[src/rtl/uart_rx_top.sv]
// ---------------------------------------------------------------------------
// uart_rx_top
//   UART receiver, the counterpart of tx_top. Frame format:
//   start(0), DATA_BITS data bits LSB first, even parity, stop(1).
//   The serial line passes through a 2-flop synchroniser before the FSM.
//   Bit k of the frame (0=start .. DATA_BITS+2=stop) is sampled
//   HALF + k*CLKS_PER_BIT cycles after the FSM first sees the line low.
//
// Ports
//   clk           system clock, posedge
//   rstn          asynchronous active-low reset
//   rx_data_in    serial line, idles high
//   rx_data_out   last received byte, held until the next frame completes
//   rx_valid      one-cycle strobe: rx_data_out and error flags updated
//   rx_busy       high while a frame (or a line break) is in progress
//   parity_error  pulses with rx_valid on parity mismatch
//   frame_error   pulses with rx_valid when the stop bit is sampled low
// ---------------------------------------------------------------------------
module uart_rx_top #(
  parameter int CLKS_PER_BIT = 1,
  parameter int DATA_BITS    = 8
) (
  input  logic                 clk,
  input  logic                 rstn,
  input  logic                 rx_data_in,
  output logic [DATA_BITS-1:0] rx_data_out,
  output logic                 rx_valid,
  output logic                 rx_busy,
  output logic                 parity_error,
  output logic                 frame_error
);

  localparam int HALF = (CLKS_PER_BIT - 1) / 2;
  localparam int CW   = (CLKS_PER_BIT > 1) ? $clog2(CLKS_PER_BIT) : 1;

  localparam logic [CW-1:0] CNT_HALF = CW'(HALF);
  localparam logic [CW-1:0] CNT_LAST = CW'(CLKS_PER_BIT - 1);
  // With HALF=0 the start sample coincides with the detect cycle, so the
  // START state is skipped and the next sample is already data bit 1.
  localparam logic [CW-1:0] CNT_INIT = (HALF == 0) ? '0 : CW'(1);
  localparam logic [3:0]    BIT_INIT = (HALF == 0) ? 4'd1 : 4'd0;
  localparam logic [3:0]    BIT_LAST = 4'(DATA_BITS);

  typedef enum logic [2:0] {
    S_IDLE, S_START, S_DATA, S_PARITY, S_STOP, S_BREAK
  } state_t;

  state_t                 r_state, w_state_nxt;
  logic [1:0]             r_sync;
  logic [CW-1:0]          r_clk_cnt;
  logic [3:0]             r_bit_cnt;
  logic [DATA_BITS-1:0]   r_shift;
  logic                   r_par;
  logic [DATA_BITS-1:0]   r_data_out;
  logic                   r_valid, r_perr, r_ferr;

  logic                   w_rx_s;
  logic                   w_start;
  logic                   w_tick;
  logic                   w_done;

  assign w_rx_s = r_sync[1];

  // Synchroniser resets to the idle level so reset never looks like a start.
  always_ff @(posedge clk or negedge rstn) begin
    if (!rstn) r_sync <= 2'b11;
    else       r_sync <= {r_sync[0], rx_data_in};
  end

  always_ff @(posedge clk or negedge rstn) begin
    if (!rstn) r_state <= S_IDLE;
    else       r_state <= w_state_nxt;
  end

  always_comb begin
    w_state_nxt = r_state;
    w_start     = 1'b0;
    w_tick      = 1'b0;
    w_done      = 1'b0;
    case (r_state)
      S_IDLE: begin
        if (!w_rx_s) begin
          w_start     = 1'b1;
          w_state_nxt = (HALF == 0) ? S_DATA : S_START;
        end
      end
      S_START: begin
        w_tick = (r_clk_cnt == CNT_HALF);
        // Line back high at mid-start: glitch, drop it silently.
        if (w_tick) w_state_nxt = w_rx_s ? S_IDLE : S_DATA;
      end
      S_DATA: begin
        w_tick = (r_clk_cnt == CNT_LAST);
        if (w_tick && r_bit_cnt == BIT_LAST) w_state_nxt = S_PARITY;
      end
      S_PARITY: begin
        w_tick = (r_clk_cnt == CNT_LAST);
        if (w_tick) w_state_nxt = S_STOP;
      end
      S_STOP: begin
        w_tick = (r_clk_cnt == CNT_LAST);
        if (w_tick) begin
          w_done      = 1'b1;
          w_state_nxt = w_rx_s ? S_IDLE : S_BREAK;
        end
      end
      S_BREAK: begin
        // A low line here is the tail of a break, not a start bit.
        if (w_rx_s) w_state_nxt = S_IDLE;
      end
      default: w_state_nxt = S_IDLE;
    endcase
  end

  // Bit timing and data capture
  always_ff @(posedge clk or negedge rstn) begin
    if (!rstn) begin
      r_clk_cnt <= '0;
      r_bit_cnt <= '0;
      r_shift   <= '0;
      r_par     <= 1'b0;
    end else if (w_start) begin
      r_clk_cnt <= CNT_INIT;
      r_bit_cnt <= BIT_INIT;
    end else if (w_tick) begin
      r_clk_cnt <= '0;
      r_bit_cnt <= r_bit_cnt + 4'd1;
      if (r_state == S_DATA)   r_shift <= {w_rx_s, r_shift[DATA_BITS-1:1]};
      if (r_state == S_PARITY) r_par   <= w_rx_s;
    end else if (r_state != S_IDLE && r_state != S_BREAK) begin
      r_clk_cnt <= r_clk_cnt + CW'(1);
    end
  end

  // Result registers; flags are single-cycle pulses alongside rx_valid.
  always_ff @(posedge clk or negedge rstn) begin
    if (!rstn) begin
      r_data_out <= '0;
      r_valid    <= 1'b0;
      r_perr     <= 1'b0;
      r_ferr     <= 1'b0;
    end else begin
      r_valid <= w_done;
      r_perr  <= w_done & (r_par != ^r_shift);
      r_ferr  <= w_done & ~w_rx_s;
      if (w_done) r_data_out <= r_shift;
    end
  end

  assign rx_data_out  = r_data_out;
  assign rx_valid     = r_valid;
  assign parity_error = r_perr;
  assign frame_error  = r_ferr;
  assign rx_busy      = (r_state != S_IDLE);

endmodule
[config.mk]
export PLATFORM = ihp-sg13g2
export DESIGN_NAME = uart_rx_top
export DESIGN_NICKNAME = d
export VERILOG_FILES = /design/src/rtl/uart_rx_top.sv
export SDC_FILE = /design/constraint.sdc
export NUM_CORES = 1
export LEC_CHECK = 0
export ABC_AREA = 1
export BUFFER_PORTS_ARGS = -buffer_cell sg13g2_buf_2
export CAP_MARGIN = 20
export CORE_MARGIN = 17
export CORE_UTILIZATION = 61
export DETAILED_ROUTE_END_ITERATION = 7
export PLACE_DENSITY = 0.87
export SKIP_CTS_REPAIR_TIMING = 1
export SLEW_MARGIN = 20
export SYNTH_ARGS = -nofsm -noshare
export SYNTH_HDL_FRONTEND = slang
export SYNTH_SLANG_ARGS = --single-unit
[constraint.sdc]
create_clock -name clk -period 1.9 [get_ports clk]
set_input_delay 0.095 -clock clk [delete_from_list [all_inputs] [get_ports clk]]
set_output_delay 0.095 -clock clk [all_outputs]
set_load 0.1 [all_outputs]
==> metrics <==
Crit path required time=1990 ps; RePlAce Congestion=0.4543; hpwl dp=2.853 mm; Die Span Y=98.49 µm; wl on Metal2=2.080 mm; Initial Utilization=65.70%; Worst-Margin Slew=218.5 ps; Max Fclk=877.8 MHz; area share of and/or/nand/nor cells after synthesis=21.53%; CTS root buf=buf_2; FF-to-FF setup slack=760 ps; critical path launch point type=flop; compound-cell area share of the yosys netlist=9.299%; drt via density=5.762; routed wl Metal4=113 µm; drt drc=0; Num CTS Buffers=9; worst slack at placement=766.5 ps; Layout area overhead=9.657%; CTS tree=done; post-synthesis xor/xnor area fraction=5.150%; total power=2.443 mW; worst reg2reg path depth=5; CP Data Arrival Time=1230 ps; max-fanout violation count=0; Clock Pin Slew Worst Setup and Hold Paths=50 ps; final hold violations=0; Synth Cell Area=2537 µm²; crit path capture=rx_data_out[4]; Max VDD drop=6709 µV; drt total wl=3.685 mm; post-synth cell types=20; Overflow after GRT=0; Post-Syn Nets=154; clock sink total=30; vias in the first global route=1071; Slew Limit Fails=0; Placed Instance Area=2673 µm²; reg2reg end=rx_data_out[4]; Power Density=878.2 nW/µm²; H-tree Lvls=3; Final Skew=9.653 ps; area of the multi-input gates=930.8 µm²; number of buffers inserted by port buffering=14; worst setup path startpoint=r_state[0]; endpoint type of the worst setup path=flop; Die X-Extent=98.49 µm; Clock Tree Buf Depth=2; main combinational cell family by area after synthesis=simple AND/OR/NAND/NOR gates; fillers=187; IO Pins=15; status=finished, final reports clean; design area=2781 µm²; yosys warns=1; post-synthesis mux area share=0.7153%; Maximum Capacitance Violations=0; Die ar.=9699 µm²; proportion of layout cells with a drive suffix above 1=16.57%; max_slew headroom=91.29%; Seq/Total Area, Yosys=57.94%; Overall Global Routing Usage=6.109%; worst hold path type=in2async; Clock Latency Late Sink=230 ps; leakage=79.57 nW; DRT Pass-1 Iters=4; initial antenna violation count=0; total negative setup slack=0 ps; core area=3861 µm²; wire length per cell=20.36 µm; Final setup violation count=0; fin crit share=59.96%; Yosys reg bits=30; worst setup margin=760.8 ps; # rows=16; num tapcells=0; DR top layer=Metal4; RSZ-0062 raised after global routing=false; Post-Syn Instances=151; R2R Path Start=r_state[0]; DR vias=1043; first-pass GRT wire length=6.350 mm; largest net degree at the start of global routing=9; minimum clock period=1139 ps; register area=1470 µm²; Post-Syn Area per Cell=16.80 µm²; Setup CP Type=reg2reg; Max FO, Critical Path=8; fin nets=184; Ant. Diodes=0; initial drt markers=37; Antenna Nets Post-Route=0; Metal3 wire length=1.491 mm; WHS=82.85 ps
==> cells in the mapped netlist <==
cell	number	share of area (%)
xor2_1	2	1.1
a21oi_1	5	1.8
nand2_1	34	9.7
buf_1	1	0.29
inv_1	16	3.4
nand3_1	8	2.9
xnor2_1	7	4.0
mux2_1	1	0.72
nor3_2	2	1.3
nand2b_1	4	1.4
o21ai_1	21	7.5
nor2b_1	2	0.72
nor2_2	2	0.86
dfrbpq_1	30	58
nand3b_1	2	1.0
nor2b_2	1	0.50
buf_2	2	0.72
buf_8	1	0.93
nor2_1	8	2.3
nand2_2	2	0.86
==> layer usage <==
| metal | global-route usage (%) | vias up |
|---|---|---|
| Metal3 | 8.933 | 25 |
| Metal2 | 16.22 | 453 |
| Metal1 | - | 565 |
| Metal5 | 0 | - |
| Metal4 | 0.2583 | 0 |
==> worst min-delay path by stage <==
stage / from / slack [ps] / to
floorplan: rx_data_in / 150 / r_sync[0]
global placement: r_sync[0] / 190 / r_sync[1]
detailed placement: r_sync[0] / 190 / r_sync[1]
CTS: rx_data_in / -30 / r_sync[0]
global route: rstn / 60 / r_shift[3]
finish: rstn / 80 / rx_data_out[5]
==> through the flow <==
| stage | cells | utilization (%) |
|---|---|---|
| after floorplan | 151 | - |
| after global placement | 169 | 69.22 |
| after detailed placement | 169 | 69.22 |
| after CTS | 180 | 71.62 |
| after global routing | 181 | 72.04 |
| final | 181 | 72.04 |
==> layout by cell type, fill, tap and decap left out, drive strengths merged, types with 4 or more instances in the layout <==
| cell type | n |
|---|---|
| inv | 18 |
| o21ai | 21 |
| nor2 | 10 |
| xnor2 | 7 |
| buf | 31 |
| nand3 | 8 |
| a21oi | 5 |
| dfrbpq | 30 |
| nand2b | 4 |
| nand2 | 36 |
==> final cells by class <==
type / count / area share [%]
Sequential cell: 30 / 52.84
Clock inverter: 2 / 0.3914
Clock buffer: 9 / 2.935
Timing Repair Buffer: 23 / 7.241
Inverter: 16 / 3.131
Multi-Input combinational cell: 101 / 33.46
==> critical path, stage by stage, from the launching register on <==
cell and delay (ps):
dfrbpq_1 240, nor2_2 120, nand3_1 170, buf_1 180
buf_1 160, o21ai_1 130
==> report_power, final <==
group | internal, mW | total [mW] | switching, mW
clock network | 0.0956 | 0.230 | 0.135
logic | 0.295 | 0.923 | 0.629
registers | 1.17 | 1.29 | 0.118
==> sequential cells by signal, summed over array words and instances, names as in the netlist <==
| register | flops |
|---|---|
| frame_error | 1 |
| r_clk_cnt | 1 |
| r_state | 3 |
| rx_data_out | 8 |
| r_par | 1 |
| r_shift | 8 |
| r_bit_cnt | 4 |
| rx_valid | 1 |
| parity_error | 1 |
| r_sync | 2 |
==> logic make-up (layout without fill, tap and decap cells) <==
group           Yosys count  after routing
mux                       1              1
xor+xnor                  9              9
compound gates           26             26
buf+inv                  20             50
simple gates             65             65
flops                    30             30
(Power assumes the default switching activity.)
